This run uses the IHP SG13G2 PDK with a modified .lib file. The gates' delay, capacitance and power values were changed, so the results differ from those of the original IHP SG13G2. The other PDK files (.lef, .gds, wire RC) are unchanged.

**config.mk**
```make
export PLATFORM = ihp-sg13g2
export DESIGN_NAME = num_ascii_tx
export DESIGN_NICKNAME = d
export VERILOG_FILES = /design/src/rtl/num_ascii_tx_pkg.sv /design/src/rtl/num_ascii_tx_bin2bcd.sv /design/src/rtl/num_ascii_tx.sv
export SDC_FILE = /design/constraint.sdc
export NUM_CORES = 1
export LEC_CHECK = 0
export ABC_AREA = 1
export BUFFER_PORTS_ARGS = -buffer_cell sg13g2_buf_2
export CAP_MARGIN = 10
export CELL_PAD_IN_SITES_DETAIL_PLACEMENT = 1
export CELL_PAD_IN_SITES_GLOBAL_PLACEMENT = 1
export CORE_MARGIN = 22
export CORE_UTILIZATION = 44
export CTS_CLUSTER_DIAMETER = 40
export DETAILED_ROUTE_END_ITERATION = 7
export LIB_FILES = /design/modified/sg13g2_stdcell_typ_1p20V_25C.lib
export PLACE_DENSITY = 0.85
export SETUP_SLACK_MARGIN = 0.05
export SLEW_MARGIN = 30
export SYNTH_ARGS = -nofsm -noshare
export SYNTH_HDL_FRONTEND = slang
export SYNTH_SLANG_ARGS = --single-unit
```
**constraint.sdc**
```tcl
create_clock -name clk -period 1.1 [get_ports clk]
set_clock_uncertainty 0.2 [all_clocks]
set_input_delay 0.055 -clock clk [delete_from_list [all_inputs] [get_ports clk]]
set_output_delay 0.055 -clock clk [all_outputs]
set_load 0.05 [all_outputs]
```
**src/rtl/num_ascii_tx_pkg.sv**
```systemverilog
// Shared constants, FSM state type and frame byte selection for num_ascii_tx.
package num_ascii_tx_pkg;
   localparam logic [7:0] ASCII_ZERO = 8'h30;
   localparam logic [7:0] ASCII_CR   = 8'h0D;
   localparam logic [7:0] ASCII_LF   = 8'h0A;
   localparam int NUM_DIGITS = 4;
   localparam int MAX_VAL    = 9999;
   localparam int CONV_BITS  = 14;

   typedef enum logic [2:0] {IDLE, CONV, LOAD, WAIT, FIN} state_t;

   // Byte idx of the frame: four digits thousands first, then CR, LF.
   function automatic logic [7:0] frame_byte(input logic [15:0] bcd, input logic [2:0] idx);
      logic [7:0] b;
      b = ASCII_LF;
      case (idx)
         3'd0:    b = ASCII_ZERO + {4'h0, bcd[15:12]};
         3'd1:    b = ASCII_ZERO + {4'h0, bcd[11:8]};
         3'd2:    b = ASCII_ZERO + {4'h0, bcd[7:4]};
         3'd3:    b = ASCII_ZERO + {4'h0, bcd[3:0]};
         3'd4:    b = ASCII_CR;
         default: b = ASCII_LF;
      endcase
      return b;
   endfunction
endpackage

```
**src/rtl/num_ascii_tx_bin2bcd.sv**
```systemverilog
// Sequential double-dabble: one input bit per cycle, ready once all bits are in.
module bin2bcd_seq
   import num_ascii_tx_pkg::*;
(
   input  logic                 clk,
   input  logic                 rst_n,
   input  logic                 start,
   input  logic [CONV_BITS-1:0] bin,
   output logic                 ready,
   output logic [15:0]          bcd
);
   logic [CONV_BITS-1:0] shreg;
   logic [3:0]           cnt;
   logic                 active;
   logic [15:0]          bcd_adj;

   function automatic logic [15:0] dabble(input logic [15:0] v);
      logic [15:0] r;
      r = v;
      for (int i = 0; i < NUM_DIGITS; i++) begin
         if (v[4*i +: 4] >= 4'd5) r[4*i +: 4] = v[4*i +: 4] + 4'd3;
      end
      return r;
   endfunction

   assign bcd_adj = dabble(bcd);

   always_ff @(posedge clk or negedge rst_n) begin
      if (!rst_n) begin
         shreg  <= '0;
         bcd    <= '0;
         cnt    <= '0;
         active <= 1'b0;
         ready  <= 1'b0;
      end else if (start) begin
         shreg  <= bin;
         bcd    <= '0;
         cnt    <= 4'(CONV_BITS);
         active <= 1'b1;
         ready  <= 1'b0;
      end else if (active) begin
         bcd   <= {bcd_adj[14:0], shreg[CONV_BITS-1]};
         shreg <= shreg << 1;
         cnt   <= cnt - 4'd1;
         if (cnt == 4'd1) begin
            active <= 1'b0;
            ready  <= 1'b1;
         end
      end
   end
endmodule

```
**src/rtl/num_ascii_tx.sv**
```systemverilog
// Reports a number as a 4-digit ASCII frame (optional CR LF) through a UART byte handshake.
module num_ascii_tx
   import num_ascii_tx_pkg::*;
#(
   parameter int TERM_EN = 0
)
(
   input  logic        clk,
   input  logic        rst_n,
   input  logic        send,
   input  logic [31:0] num,
   input  logic        tx_done,
   output logic        tx_start,
   output logic [7:0]  tx_data,
   output logic        busy,
   output logic        done,
   output logic        ovf
);
   localparam logic [2:0] LAST_IDX = (TERM_EN != 0) ? 3'd5 : 3'd3;

   state_t               state;
   logic [2:0]           idx;
   logic [CONV_BITS-1:0] num_sat;
   logic                 accept;
   logic                 conv_ready;
   logic [15:0]          bcd;

   assign accept  = (state == IDLE) && send;
   assign num_sat = (num > 32'(MAX_VAL)) ? CONV_BITS'(MAX_VAL) : num[CONV_BITS-1:0];

   bin2bcd_seq u_bcd (
      .clk   (clk),
      .rst_n (rst_n),
      .start (accept),
      .bin   (num_sat),
      .ready (conv_ready),
      .bcd   (bcd)
   );

   // tx_start/tx_data are registered on the way into LOAD, so the pulse is
   // visible during the LOAD cycle itself, one cycle after the triggering event.
   always_ff @(posedge clk or negedge rst_n) begin
      if (!rst_n) begin
         state    <= IDLE;
         idx      <= '0;
         tx_start <= 1'b0;
         tx_data  <= 8'h00;
         busy     <= 1'b0;
         done     <= 1'b0;
         ovf      <= 1'b0;
      end else begin
         tx_start <= 1'b0;
         done     <= 1'b0;
         case (state)
            IDLE: if (send) begin
               ovf   <= (num > 32'(MAX_VAL));
               idx   <= '0;
               busy  <= 1'b1;
               state <= CONV;
            end
            CONV: if (conv_ready) begin
               tx_data  <= frame_byte(bcd, 3'd0);
               tx_start <= 1'b1;
               state    <= LOAD;
            end
            LOAD: state <= WAIT;
            WAIT: if (tx_done) begin
               if (idx != LAST_IDX) begin
                  idx      <= idx + 3'd1;
                  tx_data  <= frame_byte(bcd, idx + 3'd1);
                  tx_start <= 1'b1;
                  state    <= LOAD;
               end else begin
                  done  <= 1'b1;
                  busy  <= 1'b0;
                  state <= FIN;
               end
            end
            FIN:     state <= IDLE;
            default: state <= IDLE;
         endcase
      end
   end
endmodule

```
**ihp-sg13g2_excerpts/config.mk**
```make
# Some lines of ihp-sg13g2/config.mk
# The design's config.mk overrides what is set with ?=.
export DONT_USE_CELLS += \
sg13g2_lgcp_1 \
sg13g2_sighold \
sg13g2_slgcp_1 \
sg13g2_dfrbp_2
export IO_PLACER_V ?= Metal2
export IO_PLACER_H ?= Metal3
export MIN_ROUTING_LAYER    ?= Metal2
export MAX_ROUTING_LAYER    ?= Metal5
```
**ihp-sg13g2_excerpts/tech.lef**
```lef
# Some lines of ihp-sg13g2/lef/sg13g2_tech.lef
LAYER Metal2
  TYPE ROUTING ;
  DIRECTION VERTICAL ;
  PITCH 0.48 ;
  WIDTH 0.20 ;
END Metal2
LAYER Metal3
  TYPE ROUTING ;
  DIRECTION HORIZONTAL ;
  PITCH 0.42 ;
  WIDTH 0.20 ;
END Metal3
LAYER Metal4
  TYPE ROUTING ;
  DIRECTION VERTICAL ;
  PITCH 0.48 ;
  WIDTH 0.20 ;
END Metal4
LAYER Metal5
  TYPE ROUTING ;
  DIRECTION HORIZONTAL ;
  PITCH 0.42 ;
  WIDTH 0.20 ;
END Metal5
# Some lines of ihp-sg13g2/lef/sg13g2_stdcell.lef
SITE CoreSite
  CLASS CORE ;
  SIZE 0.48 BY 3.78 ;
END CoreSite
```
**ihp-sg13g2_excerpts/setRC.tcl**
```tcl
# Some lines of ihp-sg13g2/setRC.tcl
# kohm/um and pF/um, for estimates until the routed wires are extracted.
set_layer_rc -layer Metal2 -resistance 2.53519E-03 -capacitance 1.69121E-04
set_layer_rc -layer Metal3 -resistance 1.54329E-03 -capacitance 1.82832E-04
set_layer_rc -layer Metal4 -resistance 6.31424E-04 -capacitance 1.66454E-04
set_layer_rc -layer Metal5 -resistance 6.84051E-04 -capacitance 8.57431E-05
set_wire_rc -signal -resistance 2.07259E-03 -capacitance 1.73072E-04
set_wire_rc -clock -resistance 2.48603E-03 -capacitance 1.44812E-04
```
**ihp-sg13g2_excerpts/modified/cells.lib**
```liberty
/* Modified .lib (not the original IHP SG13G2 values) */
/* Excerpt of the modified library that the flow read. Cells: for some kinds of gate, the type with
   the most total area after synthesis of run 1. Some cells of the worst setup path after layout of
   run 1 are included. Some of that path's arcs have their delay table, with only the index points
   near the path's slews and loads. The other tables are samples, cut to their first index points.
   Everything else is left out. */
/* /design/modified/sg13g2_stdcell_typ_1p20V_25C.lib (modified) */
library (sg13g2_stdcell_typ_1p20V_25C) {
  delay_model : table_lookup;
  capacitive_load_unit (1,pf);
  leakage_power_unit : "1pW";
  time_unit : "1ns";
  voltage_unit : "1V";
  input_threshold_pct_fall : 50;
  input_threshold_pct_rise : 50;
  nom_voltage : 1.2;
  output_threshold_pct_fall : 50;
  output_threshold_pct_rise : 50;
  slew_lower_threshold_pct_fall : 20;
  slew_lower_threshold_pct_rise : 20;
  slew_upper_threshold_pct_fall : 80;
  slew_upper_threshold_pct_rise : 80;
  power_lut_template (POWER_7x7ds1) {
    variable_1 : input_transition_time;
    variable_2 : total_output_net_capacitance;
  }
  lu_table_template (TIMING_DELAY_7x7ds1) {
    variable_1 : input_net_transition;
    variable_2 : total_output_net_capacitance;
  }
  power_lut_template (passive_POWER_7x1ds1) {
    variable_1 : input_transition_time;
  }
  cell (sg13g2_a21o_1) {
    area : 12.7008;
    cell_leakage_power : 164.628;
    pin (X) {
      direction : "output";
      function : "((A1*A2)+B1)";
      timing () {
        related_pin : "A1";
        timing_sense : positive_unate;
        timing_type : combinational;
        cell_rise (TIMING_DELAY_7x7ds1) {
          index_1 ("0.0186, 0.0966, 0.174");
          index_2 ("0.001, 0.0234");
          values ( \
            "0.0751149, 0.140858", \
            "0.108478, 0.174337", \
            "0.132122, 0.199026" \
          );
        }
      }
    }
    pin (A1) {
      direction : "input";
      capacitance : 0.00201101;
    }
    pin (A2) {
      direction : "input";
      capacitance : 0.00207743;
    }
    pin (B1) {
      direction : "input";
      capacitance : 0.00194741;
    }
  }
  cell (sg13g2_buf_2) {
    area : 9.072;
    pin (X) {
      direction : "output";
      function : "A";
      timing () {
        related_pin : "A";
        timing_sense : positive_unate;
        timing_type : combinational;
        cell_fall (TIMING_DELAY_7x7ds1) {
          index_1 ("0.0186, 0.0966, 0.174");
          index_2 ("0.001, 0.0468");
          values ( \
            "0.0641001, 0.128696", \
            "0.102195, 0.168156", \
            "0.127241, 0.195202" \
          );
        }
      }
    }
    pin (A) {
      direction : "input";
      capacitance : 0.00196444;
    }
  }
  cell (sg13g2_buf_8) {
    area : 23.5872;
    cell_leakage_power : 817.374;
    pin (X) {
      direction : "output";
      function : "A";
    }
    pin (A) {
      direction : "input";
      capacitance : 0.00642433;
    }
  }
  cell (sg13g2_dfrbpq_1) {
    area : 48.9888;
    cell_leakage_power : 638.145;
    pin (Q) {
      direction : "output";
      function : "IQ";
      timing () {
        related_pin : "CLK";
        timing_sense : non_unate;
        timing_type : rising_edge;
        cell_rise (TIMING_DELAY_7x7ds1) {
          index_1 ("0.0186, 0.0966, 0.174");
          index_2 ("0.001, 0.0234");
          values ( \
            "0.121923, 0.172814", \
            "0.151229, 0.202568", \
            "0.171251, 0.222495" \
          );
        }
      }
    }
    pin (CLK) {
      direction : "input";
      capacitance : 0.00227114;
      internal_power () {
        rise_power (passive_POWER_7x1ds1) {
          index_1 ("0.0186, 0.0966, 0.174");
          values ( \
            "0.0117096, 0.0113001, 0.0113281" \
          );
        }
      }
    }
    pin (D) {
      direction : "input";
      capacitance : 0.00116409;
    }
    pin (RESET_B) {
      direction : "input";
      capacitance : 0.00417106;
    }
    ff (IQ,IQN) {
      clear : "RESET_B'";
      clocked_on : "CLK";
      next_state : "D";
    }
  }
  cell (sg13g2_dlygate4sd3_1) {
    area : 16.3296;
    pin (X) {
      direction : "output";
      function : "A";
      timing () {
        related_pin : "A";
        timing_sense : positive_unate;
        timing_type : combinational;
        cell_fall (TIMING_DELAY_7x7ds1) {
          index_1 ("0.0186, 0.0966, 0.174");
          index_2 ("0.001, 0.0234, 0.039");
          values ( \
            "0.376877, 0.458905, 0.500352", \
            "0.422179, 0.504182, 0.545087", \
            "0.460129, 0.542198, 0.583714" \
          );
        }
      }
    }
    pin (A) {
      direction : "input";
      capacitance : 0.00112631;
    }
  }
  cell (sg13g2_inv_1) {
    area : 5.4432;
    cell_leakage_power : 100.805;
    pin (Y) {
      direction : "output";
      function : "!(A)";
      internal_power () {
        related_pin : "A";
        rise_power (POWER_7x7ds1) {
          index_1 ("0.0186, 0.0966, 0.174");
          index_2 ("0.001, 0.0234");
          values ( \
            "0.00101731, 0.0013082", \
            "0.00101701, 0.00114627", \
            "0.00113994, 0.00110895" \
          );
        }
      }
    }
    pin (A) {
      direction : "input";
      capacitance : 0.00215059;
    }
  }
  cell (sg13g2_inv_2) {
    area : 7.2576;
    pin (Y) {
      direction : "output";
      function : "!(A)";
      timing () {
        related_pin : "A";
        timing_sense : negative_unate;
        timing_type : combinational;
        cell_fall (TIMING_DELAY_7x7ds1) {
          index_1 ("0.0186, 0.0966");
          index_2 ("0.001, 0.0468");
          values ( \
            "0.0115929, 0.0480168", \
            "0.0229261, 0.0785568" \
          );
        }
      }
    }
    pin (A) {
      direction : "input";
      capacitance : 0.00425616;
    }
  }
  cell (sg13g2_nand2_1) {
    area : 7.2576;
    cell_leakage_power : 78.8082;
    pin (Y) {
      direction : "output";
      function : "!(A*B)";
      timing () {
        related_pin : "A";
        timing_sense : negative_unate;
        timing_type : combinational;
        cell_rise (TIMING_DELAY_7x7ds1) {
          index_1 ("0.0186, 0.0966");
          index_2 ("0.001, 0.0234");
          values ( \
            "0.0174929, 0.0668824", \
            "0.0336533, 0.099725" \
          );
        }
      }
      internal_power () {
        related_pin : "B";
        rise_power (POWER_7x7ds1) {
          index_1 ("0.0186, 0.0966");
          index_2 ("0.001, 0.0234");
          values ( \
            "0.00153452, 0.00165058", \
            "0.00141451, 0.0015435" \
          );
        }
      }
    }
    pin (A) {
      direction : "input";
      capacitance : 0.00230874;
    }
    pin (B) {
      direction : "input";
      capacitance : 0.0023825;
    }
  }
  cell (sg13g2_nand2_2) {
    area : 10.8864;
    pin (Y) {
      direction : "output";
      function : "!(A*B)";
      timing () {
        related_pin : "B";
        timing_sense : negative_unate;
        timing_type : combinational;
        cell_fall (TIMING_DELAY_7x7ds1) {
          index_1 ("0.0186, 0.0966, 0.174");
          index_2 ("0.001, 0.0468");
          values ( \
            "0.0258256, 0.102552", \
            "0.0441637, 0.131018", \
            "0.0544593, 0.155311" \
          );
        }
      }
    }
    pin (A) {
      direction : "input";
      capacitance : 0.0044733;
    }
    pin (B) {
      direction : "input";
      capacitance : 0.0045705;
    }
  }
  cell (sg13g2_nand3_1) {
    area : 9.072;
    pin (Y) {
      direction : "output";
      function : "!(A*B*C)";
      timing () {
        related_pin : "A";
        timing_sense : negative_unate;
        timing_type : combinational;
        cell_fall (TIMING_DELAY_7x7ds1) {
          index_1 ("0.0186, 0.0966");
          index_2 ("0.001, 0.0234");
          values ( \
            "0.0338258, 0.138787", \
            "0.0534539, 0.167152" \
          );
        }
      }
      timing () {
        related_pin : "B";
        timing_sense : negative_unate;
        timing_type : combinational;
        cell_rise (TIMING_DELAY_7x7ds1) {
          index_1 ("0.0186, 0.0966");
          index_2 ("0.001, 0.0234");
          values ( \
            "0.0227436, 0.0716834", \
            "0.0439262, 0.105046" \
          );
        }
      }
    }
    pin (A) {
      direction : "input";
      capacitance : 0.00230382;
    }
    pin (B) {
      direction : "input";
      capacitance : 0.00240759;
    }
    pin (C) {
      direction : "input";
      capacitance : 0.00238334;
    }
  }
  cell (sg13g2_o21ai_1) {
    area : 9.072;
    cell_leakage_power : 120.308;
    pin (Y) {
      direction : "output";
      function : "!((A1+A2)*B1)";
      timing () {
        related_pin : "A1";
        timing_sense : negative_unate;
        timing_type : combinational;
        cell_rise (TIMING_DELAY_7x7ds1) {
          index_1 ("0.0186, 0.0966, 0.174");
          index_2 ("0.001, 0.0234, 0.039");
          values ( \
            "0.0655047, 0.219154, 0.324364", \
            "0.0934413, 0.250911, 0.356399", \
            "0.111606, 0.27809, 0.383963" \
          );
        }
      }
    }
    pin (A1) {
      direction : "input";
      capacitance : 0.0023938;
    }
    pin (A2) {
      direction : "input";
      capacitance : 0.00237183;
    }
    pin (B1) {
      direction : "input";
      capacitance : 0.00227884;
    }
  }
  cell (sg13g2_tielo) {
    area : 7.2576;
    cell_leakage_power : 45.1214;
    pin (L_LO) {
      direction : "output";
      function : "0";
    }
  }
  cell (sg13g2_xnor2_1) {
    area : 14.5152;
    cell_leakage_power : 259.04;
    pin (Y) {
      direction : "output";
      function : "!(A^B)";
      timing () {
        related_pin : "A";
        timing_sense : non_unate;
        timing_type : combinational;
        cell_rise (TIMING_DELAY_7x7ds1) {
          index_1 ("0.0186, 0.0966, 0.174");
          index_2 ("0.001, 0.0234, 0.039");
          values ( \
            "0.0397092, 0.136083, 0.201733", \
            "0.0598146, 0.159566, 0.225482", \
            "0.0723045, 0.179848, 0.246333" \
          );
        }
      }
    }
    pin (A) {
      direction : "input";
      capacitance : 0.00432878;
    }
    pin (B) {
      direction : "input";
      capacitance : 0.003918;
    }
  }
}
```
# results with the modified .lib
* Yosys cells after proc, flatten, opt, wreduce, memory -nomap -nowiden
Index checks and enable logic that the tools add are counted.
** Operators by class
- Magnitude comparators :: 5
- Multiplexer cells :: 42
- Reductions and logical operators :: 13
- Equality and inequality tests :: 14
- Add/subtract/negate cells :: 10
** Operators by type and width (number)
- $mux 14 :: 3
- $pmux 7 s5 :: 1
- $gt 32x14->1 const B :: 1
- $mux 16 :: 2
- $add 6x4->7 const A :: 4
- $mux 3 :: 8
- $mux 8 :: 3
- $mux 4 :: 5
- $ge 4x3->1 const B :: 4
- $pmux 8 s2 :: 1
- $mux 1 :: 15
- $add 4x2->4 const B :: 3
- $eq 3x2->1 const B :: 4
- $pmux 3 s4 :: 1
- $reduce_and 4->1 :: 3
- $ne 2x2->1 const B :: 4
- $reduce_bool 2->1 :: 4
- $eq 3x1->1 const B :: 2
- $logic_not 3->1 :: 2
- $pmux 3 s2 :: 1
- $eq 4x1->1 const B :: 1
- $pmux 1 s2 :: 2
- $reduce_and 2->1 :: 2
- $sub 4x1->4 const B :: 1
- other kinds (7) :: 7
** Storage, ports and cells
- Bits of input ports :: 36
- Flip-flop bits (word level) :: 54
- Logic and storage cells :: 96
- Output and inout port bits :: 12

* Logic depth before layout (Yosys ltp)
Gate-level depths: netlist of run 1.
- Depth after elaboration :: 6
- Gate-level depth with buffers :: 12
- Gate-level depth less buffers :: 12

* By module
A second synthesis of run 1 with hierarchy kept.
** Unflattened totals
- Cell total of the unflattened synthesis :: 444
- Area, all modules :: 5833.3 sq um
** Modules (own cells, without submodules)
- bin2bcd_seq :: instances 1, sequential area each 1763.6 sq um, area each 3407.4 sq um, cells each 222
- num_ascii_tx :: instances 1, sequential area each 734.8 sq um, area each 2425.9 sq um, cells each 222

* Least setup slack after synthesis of run 1
No wires, ideal clock.
- Path type :: register to register
- Start point :: reg state[0]
- End point :: reg u_bcd.cnt[2]
- Path buffers :: 2
- Arrival :: 610 ps
- Setup slack :: 195 ps
- Stages on the path, launching flop included :: 11
- Period minus slack after synthesis :: 905 ps
- Library setup time :: 95 ps
- Required time :: 805 ps
- Cell sequence :: dfrbpq_1 -> inv_2 -> nand2_2 -> inv_2 -> nand3_1 -> buf_8 -> nand2_2 -> inv_4 -> buf_8 -> o21ai_1 -> nand3_1
** Between the ends
- Longest elaborated chain between the ends :: 3
- Elaborated cells on any way between the ends :: 4
- Those cells by class :: 1 x mux; 3 x reduce/logical
** RTL lines
- start: declaration :: RTL line num_ascii_tx.sv:21 : state_t state;
- start signal: assignment :: RTL line num_ascii_tx.sv:44 : state <= IDLE;
- start signal: assignment :: RTL line num_ascii_tx.sv:59 : state <= CONV;
- start signal: assignment :: RTL line num_ascii_tx.sv:64 : state <= LOAD;
- $logic_not 3->1 (*) :: RTL line num_ascii_tx.sv:28 : assign accept = (state == IDLE) && send;
- $logic_and 1x1->1 (*) :: RTL line num_ascii_tx.sv:28
- $mux 4 or $reduce_bool 2->1 (tied branches)
- end signal: assignment :: RTL line num_ascii_tx_bin2bcd.sv:38 : cnt <= 4'(CONV_BITS);
- end signal: assignment :: RTL line num_ascii_tx_bin2bcd.sv:44 : cnt <= cnt - 4'd1;
- end: declaration :: RTL line num_ascii_tx_bin2bcd.sv:13 : logic [3:0] cnt;
Every way passes the cells marked *; elsewhere a longest branch is shown, timed or not.
A chain may end at the register's enable or synchronous reset.

* Final worst setup path of run 1
- Start point :: in num[11]
- End point :: reg u_bcd.shreg[0]
** Between the ends
- Longest elaborated chain between the ends :: 3
** RTL lines
- start: declaration :: RTL line num_ascii_tx.sv:11 : input logic [31:0] num,
- $gt 32x14->1 :: RTL line num_ascii_tx.sv:29 : assign num_sat = (num > 32'(MAX_VAL)) ? CONV_BITS'(MAX_VAL) : num[CONV_BITS-1:0];
- $mux 14 :: RTL line num_ascii_tx.sv:29
- $mux 14 :: RTL line num_ascii_tx_bin2bcd.sv:35 : end else if (start) begin
- end signal: assignment :: RTL line num_ascii_tx_bin2bcd.sv:36 : shreg <= bin;
- end signal: assignment :: RTL line num_ascii_tx_bin2bcd.sv:43 : shreg <= shreg << 1;
- end: declaration :: RTL line num_ascii_tx_bin2bcd.sv:12 : logic [CONV_BITS-1:0] shreg;
No other way between the ends.

* Use of the excerpt's cells after synthesis of run 1
** Cells by type
- dfrbpq_1 :: number 51, area of all instances 2498.4 sq um
- nand2_1 :: number 150, area of all instances 1088.6 sq um
- inv_1 :: number 104, area of all instances 566.1 sq um
- nand3_1 :: number 41, area of all instances 372.0 sq um
- o21ai_1 :: number 34, area of all instances 308.4 sq um
- a21o_1 :: number 10, area of all instances 127.0 sq um
- buf_8 :: number 3, area of all instances 70.8 sq um
- nand2_2 :: number 4, area of all instances 43.5 sq um
- inv_2 :: number 4, area of all instances 29.0 sq um
- buf_2 :: number 3, area of all instances 27.2 sq um
- xnor2_1 :: number 1, area of all instances 14.5 sq um
- tielo :: number 1, area of all instances 7.3 sq um
- types not in the excerpt (7) :: number 28, area of all instances 279.4 sq um
- all cells :: number 434, area of all instances 5432.3 sq um

* Cell delays on the worst setup path of the routed design of run 1
Extracted parasitics: loads include the wires, and delays are computed at the effective capacitance, not at the whole load.
** Start of the path
- Path type :: input to register
- Input arrival :: 0.0550 ns
** Arcs
- dlygate4sd3_1 :: pins A->X, edge in and out fall->fall, wire delay to the input 0.0000 ns, slew at the input 0.0001 ns, load 0.0034 pF, cell delay 0.3750 ns, output arrival 0.4301 ns
- buf_2 :: pins A->X, edge in and out fall->fall, wire delay to the input 0.0000 ns, slew at the input 0.0400 ns, load 0.0055 pF, cell delay 0.0809 ns, output arrival 0.5110 ns
- inv_1 :: pins A->Y, edge in and out fall->rise, wire delay to the input 0.0000 ns, slew at the input 0.0237 ns, load 0.0090 pF, cell delay 0.0304 ns, output arrival 0.5414 ns
- nand2_2 :: pins B->Y, edge in and out rise->fall, wire delay to the input 0.0001 ns, slew at the input 0.0294 ns, load 0.0176 pF, cell delay 0.0566 ns, output arrival 0.5981 ns
- inv_1 :: pins A->Y, edge in and out fall->rise, wire delay to the input 0.0003 ns, slew at the input 0.0492 ns, load 0.0081 pF, cell delay 0.0344 ns, output arrival 0.6329 ns
- nand3_1 :: pins A->Y, edge in and out rise->fall, wire delay to the input 0.0001 ns, slew at the input 0.0301 ns, load 0.0073 pF, cell delay 0.0664 ns, output arrival 0.6994 ns
- inv_1 :: pins A->Y, edge in and out fall->rise, wire delay to the input 0.0001 ns, slew at the input 0.0632 ns, load 0.0029 pF, cell delay 0.0256 ns, output arrival 0.7251 ns
- nand2_1 :: pins A->Y, edge in and out rise->fall, wire delay to the input 0.0000 ns, slew at the input 0.0193 ns, load 0.0035 pF, cell delay 0.0316 ns, output arrival 0.7567 ns
- nand2b_1 :: pins B->Y, edge in and out fall->rise, wire delay to the input 0.0000 ns, slew at the input 0.0256 ns, load 0.0072 pF, cell delay 0.0360 ns, output arrival 0.7927 ns
- inv_2 :: pins A->Y, edge in and out rise->fall, wire delay to the input 0.0001 ns, slew at the input 0.0332 ns, load 0.0263 pF, cell delay 0.0354 ns, output arrival 0.8282 ns
- nand3_1 :: pins B->Y, edge in and out fall->rise, wire delay to the input 0.0007 ns, slew at the input 0.0321 ns, load 0.0058 pF, cell delay 0.0373 ns, output arrival 0.8661 ns
- nand2_2 :: pins B->Y, edge in and out rise->fall, wire delay to the input 0.0001 ns, slew at the input 0.0479 ns, load 0.0349 pF, cell delay 0.0920 ns, output arrival 0.9582 ns
- nand2_1 :: pins A->Y, edge in and out fall->rise, wire delay to the input 0.0005 ns, slew at the input 0.0876 ns, load 0.0032 pF, cell delay 0.0381 ns, output arrival 0.9969 ns
** At the end point
- Arrival :: 0.9969 ns
- Required time :: 1.0427 ns
- Setup slack :: 0.0458 ns

# results with the modified .lib
==> metrics.csv, run 1 <==
metric,value,unit
Post-Layout Cell Count,552,
"Buf+Inv Stages, Crit Path",6,
tap cell count,0,
pwr dens,1090,nW/um^2
DR WL Metal4,559,um
critical path required time,1040,ps
total track usage,7.30,%
highest-delay cell along the critical path,dlygate4sd3_1,
vias in the first global route,3113,
FF-to-FF Start,state[2]$_DFFE_PN0P_,
Critical Path Source Type,primary input,
violated checks,negative hold slack,
Routed Metal2 length,7.52,mm
critical path depth in cells,13,
worst path cell trace,"dlygate4sd3_1, buf_2, inv_1, nand2_2, inv_1, nand3_1, inv_1, nand2_1, nand2b_1, inv_2, nand3_1, nand2_2, nand2_1",
global-route wire length before repair,20.0,mm
Routed WL,12.9,mm
Worst VDD drop,12.0,mV
Layout Nets,585,
input/output buffers,45,
Final period util,95.8,%
kind of cell with the highest combined delay on the critical path,buffers and inverters,
CTS root buffer,buf_4,
clock latency at the later pin of the worst-skew pair,230,ps
Worst R2R End,idx[1]$_DFFE_PN0P_,
most frequent CP cell,inv_1,
Leak,277,nW
# rows,29,
pins over their fanout limit,0,
Worst-Margin Slew,206,ps
Pre-antenna DRT Iters,4,
Setup Crit Path Kind,in -> reg,
initial antenna violation count,0,
GPL Wtd Cong,0.530,
RSZ-0062 raised after global routing,true,
DIE HEIGHT,155,um
Die X,155,um
DRC viols,0,
top post-synthesis cells by area,"dfrbpq_1 (46%), nand2_1 (20%), inv_1 (10%), nand3_1 (6.8%), o21ai_1 (5.7%)",
Final Max Tran Viols,0,
Core ar.,12200,sq um
Mapped Avg Cell Area,12.5,sq um
Clock Path Buffers,2,
Area Growth Syn to Fin,25.6,%
CP Capture Type,register,
Final Hold Fails,4,
Peak Freq,949,MHz
dpl cells,491,
Synth Instances,434,
crit path DAT,1000,ps
Hold Slack,-107,ps
crit-path max cell delay,380,ps
"Seq/Total Area, Yosys",46.0,%
worst hold-check path type,in -> reg,
clk sink count,51,
top cell type's share of synthesized area,46.0,%
post-DP HPWL,8.61,mm
Via Count,3078,
Unique masters post-synth,19,
outcome,finished with violations,
"commonest non-fill, non-tap cell in the layout",nand2_1,
Avg WL per Cell,23.3,um
largest net degree at the start of global routing,9,
Yosys warnings,1,
Netlist Area Pre-Place,5430,sq um
final setup TNS,0,ps
Initial Util,44.7,%
most frequent cells in the layout,"nand2_1 (145), inv_1 (106), buf_2 (49)",
vias per std cell,5.58,
maxcap violations,0,
CP Capture Point,u_bcd.shreg[0]$_DFFE_PN0P_,
R2R Setup Slk,100,ps
Antenna Nets Post-Route,0,
WL Metal3,4.78,mm
crit-path max FO,8,
num ports,48,
share of cells above drive strength 1,15.9,%
# setup viols final,0,
die area,24100,sq um
# H-tree levels,3,
Inserted Diodes,0,
CTS tree,built,
"flops & latches, synth",51,
reg2reg path depth,9,
Num CTS Buffers,9,
clk slew on worst S/H paths,50,ps
critical path startpoint,num[11],
Final Power,7.42,mW
"Hold-fix buffers, CTS",34,
1st-iter DRT viols,134,
Slew Limit Headroom,91.8,%
Hold Path Depth,4,
dominant cell type by area after synthesis,dfrbpq_1,
Tmin final,1050,ps
grt total ovfl,0,
## sequential cells by signal (all words and copies together), names as in the netlist
signal,flops
u_bcd.bcd,16
u_bcd.cnt,4
tx_start,1
state,3
u_bcd.ready,1
u_bcd.shreg,14
tx_data,5
u_bcd.active,1
done,1
idx,3
busy,1
ovf,1
## report_power, final
part / internal (mW) / switching (mW)
Combinational: 0.947 / 1.62
Sequential: 3.90 / 0.311
Clock: 0.289 / 0.356
## synth_stat cells
cell type	number
nand3b_1	1
inv_4	2
a21o_1	10
xnor2_1	1
nand3_1	41
inv_2	4
buf_8	3
inv_1	104
nand2_2	4
nand2b_1	9
nand4_1	10
buf_1	3
tielo	1
dfrbpq_1	51
nand2_1	150
o21ai_1	34
buf_2	3
a21oi_1	2
buf_4	1
## per-stage QoR
| stage | utilization, % | worst slack [ps] | instance area, sq um |
|---|---|---|---|
| after global placement | 48.4 | 80.3 | 5880 |
| after global routing | 56.1 | 27.4 | 6820 |
| after floorplan | - | 195 | 5440 |
| final | 56.1 | 45.8 | 6820 |
| after CTS | 54.6 | 50.5 | 6640 |
| after detailed placement | 48.4 | 8.12 | 5880 |
## cell type report
| class | count | area [sq um] |
|---|---|---|
| clock inverters | 5 | 27.2 |
| flip-flops and latches | 51 | 2500 |
| multi-input cells | 262 | 2190 |
| repair buffers | 113 | 1320 |
| tie cells | 2 | 14.5 |
| inverters | 110 | 626 |
| fillers | 915 | 5330 |
| clock buffers | 9 | 131 |
## logic make-up after synthesis
| logic type | synth area share, % |
|---|---|
| AND/OR/NAND/NOR | 31.4 |
| buffers and inverters | 13.8 |
| flip-flops | 46.0 |
| AO/OA/AOI/OAI | 8.35 |
| XOR/XNOR | 0.267 |
| other | 0.134 |
## repair_timing
item	CTS	global route
endpoints found under the hold margin	34	6
gates cloned	0	0
pin swaps	1	6
gates resized for setup	3	27
setup endpoints to repair	19	31
setup buffers	5	11
## layer usage
metal / part of all wire, % / vias up / GRT usage (%)
Metal1: - / 1585 / -
Metal2: 58 / 1407 / 20.8
Metal3: 37 / 84 / 9.68
Metal4: 4.3 / 2 / 0.193
Metal5: 0.17 / - / 0
## worst min-delay path by stage
stage	start	to
after floorplan	rst_n	busy$_DFFE_PN0P_
after global placement	tx_data[3]$_DFFE_PN0P_	tx_data[3]$_DFFE_PN0P_
after detailed placement	tx_data[1]$_DFFE_PN0P_	tx_data[1]$_DFFE_PN0P_
after CTS	send	state[0]$_DFFE_PN0P_
after global routing	send	state[0]$_DFFE_PN0P_
final	send	state[0]$_DFFE_PN0P_
## worst min-delay path, cell delays in order
cell and delay [ps]:
buf_2 60, nand3b_1 80, nand2_1 40, o21ai_1 60
Power figures use the tool's default switching activity.
==> inputs of run 2 (changes only) <==
--- a/config.mk
+++ b/config.mk
@@ -11,7 +11,7 @@
 export CELL_PAD_IN_SITES_DETAIL_PLACEMENT = 1
 export CELL_PAD_IN_SITES_GLOBAL_PLACEMENT = 1
 export CORE_MARGIN = 22
-export CORE_UTILIZATION = 44
+export CORE_UTILIZATION = 45
 export CTS_CLUSTER_DIAMETER = 40
 export DETAILED_ROUTE_END_ITERATION = 7
 export LIB_FILES = /design/modified/sg13g2_stdcell_typ_1p20V_25C.lib
@@ -20,4 +20,5 @@
 export SLEW_MARGIN = 30
 export SYNTH_ARGS = -nofsm -noshare
 export SYNTH_HDL_FRONTEND = slang
+export SYNTH_HIERARCHICAL = 1
 export SYNTH_SLANG_ARGS = --single-unit
# results with the modified .lib
==> run 2 against run 1 <==
Compared with the run above:
- the flow still finishes with violations (negative hold slack)
- critical path depth fell by 2
- power is 2.7% lower
- non-clock buffer count shrank 31
- cell count decreased by 4.5%
- sequential cell count unchanged
- clock-buffer cell count did not move
- clock power grew 1%
- first-iteration DRC count fell by 11%
- worst hold slack got worse by 63 ps
- synthesized area increased by 7.4%
- via count is 8.8% lower
- critical endpoint is now u_bcd/bcd[3]$_DFFE_PN0P_
- highest routed layer unchanged
==> metrics.csv, run 2 <==
metric,value,unit
outcome,finished with violations,
"flops & latches, synth",51,
"Buf+Inv Stages, Crit Path",6,
reg2reg path depth,9,
GR peak layer,Metal2,
violated checks,negative hold slack,
register area,2500,sq um
max reg flops,16,
pre-CTS worst setup slack,38.1,ps
Post-DP Area,6110,sq um
tap cell count,0,
dominant cell type by area after synthesis,dfrbpq_1,
Slew Limit Headroom,91.2,%
Comb power frac,33.6,%
clk sink count,51,
RSZ-0062 raised after global routing,true,
Fillers,946,
"Top FF cell, synth",dfrbpq_1,
top cell type's share of synthesized area,42.8,%
share of cells above drive strength 1,24.3,%
Post-CTS Setup Bufs,0,
critical path required time,1030,ps
Synth Instances,444,
Metal3 Use GR,9.00,%
Metal4 global-route usage,0.113,%
Worst VDD drop,26.2,mV
# setup viols final,0,
Inserted Diodes,0,
DIE HEIGHT,158,um
worst hold-check path type,in -> reg,
CTS root buffer,buf_4,
Final Hold Fails,8,
R2R Setup Slk,120,ps
P_sw,2.24,mW
sequential share of power,57.3,%
"Design Area, Final",6560,sq um
Tmin final,1010,ps
Avg WL per Cell,21.7,um
GPL Wtd Cong,0.482,
Leak,301,nW
vias per std cell,5.33,
Netlist Area Pre-Place,5830,sq um
Final period util,92.2,%
pins over their fanout limit,0,
1st-iter DRT viols,119,
most common cell in the netlist,nand2_1,
pwr dens,1100,nW/um^2
Initial Util,46.8,%
CP Capture Type,register,
most frequent cells in the layout,"nand2_1 (146), inv_1 (84), buf_2 (55)",
DRC viols,0,
largest net degree at the start of global routing,9,
Unique masters post-synth,23,
"commonest non-fill, non-tap cell in the layout",nand2_1,
post-DP HPWL,8.73,mm
Power Internal,4.98,mW
crit-path max FO,8,
top post-synthesis cells by area,"dfrbpq_1 (43%), nand2_1 (18%), inv_1 (7.7%), nand3_1 (6.5%), nand2_2 (5.0%)",
Die X,158,um
Final Power,7.22,mW
Peak Freq,986,MHz
worst path cell trace,"dlygate4sd3_1, buf_2, nand3_1, inv_2, inv_8, nand2_2, inv_4, buf_1, nand2_1, nand2b_1, o21ai_1",
Yosys warnings,4,
synth cell count leaders,"nand2_1 (147), inv_1 (82), dfrbpq_1 (51)",
Hold Path Depth,5,
"Seq/Total Area, Yosys",42.8,%
Routed WL,11.5,mm
Clock Path Buffers,2,
initial antenna violation count,0,
CTS tree,built,
kind of cell with the highest combined delay on the critical path,buffers and inverters,
clk slew on worst S/H paths,50,ps
Area Growth Syn to Fin,12.4,%
Top Registers,"u_bcd/bcd: 16 flops, u_bcd/shreg: 14 flops, tx_data: 5 flops",
die area,24900,sq um
vias in the first global route,2945,
Reg with most FFs,u_bcd/bcd,
# H-tree levels,3,
Critical Path Source Type,primary input,
final setup TNS,0,ps
input/output buffers,45,
Antenna Nets Post-Route,0,
num ports,48,
Hold Path Sink,u_bcd/shreg[6]$_DFFE_PN0P_,
Layout Nets,560,
Setup Crit Path Kind,in -> reg,
maxcap violations,0,
FF-to-FF Start,state[0]$_DFFE_PN0P_,
Hold Slack,-170,ps
Worst-Margin Slew,222,ps
Pre-antenna DRT Iters,4,
Via Count,2807,
crit path DAT,940,ps
Mapped Avg Cell Area,13.1,sq um
Worst R2R End,u_bcd/shreg[9]$_DFFE_PN0P_,
crit-path max cell delay,370,ps
total track usage,6.36,%
worst setup margin,85.7,ps
global-route wire length before repair,17.9,mm
min-delay src,num[6],
Core ar.,12500,sq um
Clk pwr share,9.0,%
clock latency at the later pin of the worst-skew pair,230,ps
Final Max Tran Viols,0,
highest-delay cell along the critical path,dlygate4sd3_1,
# rows,29,
Metal2 Use GR,17.4,%
multi-input logic area,2390,sq um
Num CTS Buffers,9,
switch share,31.1,%
grt total ovfl,0,
-- run 2: cells by family after synthesis --
logic type	after synthesis	synth area share [%]
AO/OA/AOI/OAI	31	5.22
XOR/XNOR	5	1.24
buffers and inverters	116	16.1
flip-flops	51	42.8
other	1	0.124
AND/OR/NAND/NOR	240	34.4
-- run 2: final cells by class --
cell class / instances / area share (%)
Tie cell: 2 / 0.221
Inverter: 102 / 9.49
Clock buffer: 9 / 1.99
Multi-Input combinational cell: 276 / 36.4
Sequential cell: 51 / 38.1
Clock inverter: 5 / 0.415
Timing Repair Buffer: 82 / 13.3
-- run 2: timing repair --
action,CTS,global route
hold endpoints to repair,44,24
resized for setup,1,18
setup endpoints to repair,1,32
hold buffers,13,2
gates cloned,0,0
-- run 2: stage by stage --
stage / util, % / cells
finish: 52.6 / 527
global route: 52.6 / 527
CTS: 52.0 / 527
detailed placement: 49.0 / 500
global placement: 49.0 / 500
floorplan: - / 445
-- run 2: worst min-delay path: stages --
cell and delay [ps]:
buf_2 60, nand2_2 20, inv_2 10, nand2_1 20, nand3_1 50
-- run 2: power by group through the flow --
stage	clock, mW	combinational [mW]	sequential, mW
floorplan	0	1.73	4.26
global placement	0	2.18	4.14
detailed placement	0	2.31	4.17
CTS	0.673	2.36	4.14
global route	0.738	2.76	4.20
finish	0.652	2.43	4.14
-- run 2: how the worst max path moves through the flow --
stage                               from                          end  depth (start not counted)
global placement                 num[15]   u_bcd/shreg[1]$_DFFE_PN0P_                         16
finish                              send     u_bcd/bcd[3]$_DFFE_PN0P_                         11
detailed placement               num[15]   u_bcd/shreg[1]$_DFFE_PN0P_                         16
CTS                 state[0]$_DFFE_PN0P_   u_bcd/shreg[8]$_DFFE_PN0P_                          9
floorplan           state[2]$_DFFE_PN0P_  u_bcd/shreg[10]$_DFFE_PN0P_                         13
global route        state[0]$_DFFE_PN0P_   u_bcd/shreg[1]$_DFFE_PN0P_                         11
-- run 2: metal layers --
layer,wire length (um),up-vias
Metal4,201,2
Metal2,6850,1256
Metal5,9,-
Metal3,4400,33
Metal1,-,1516
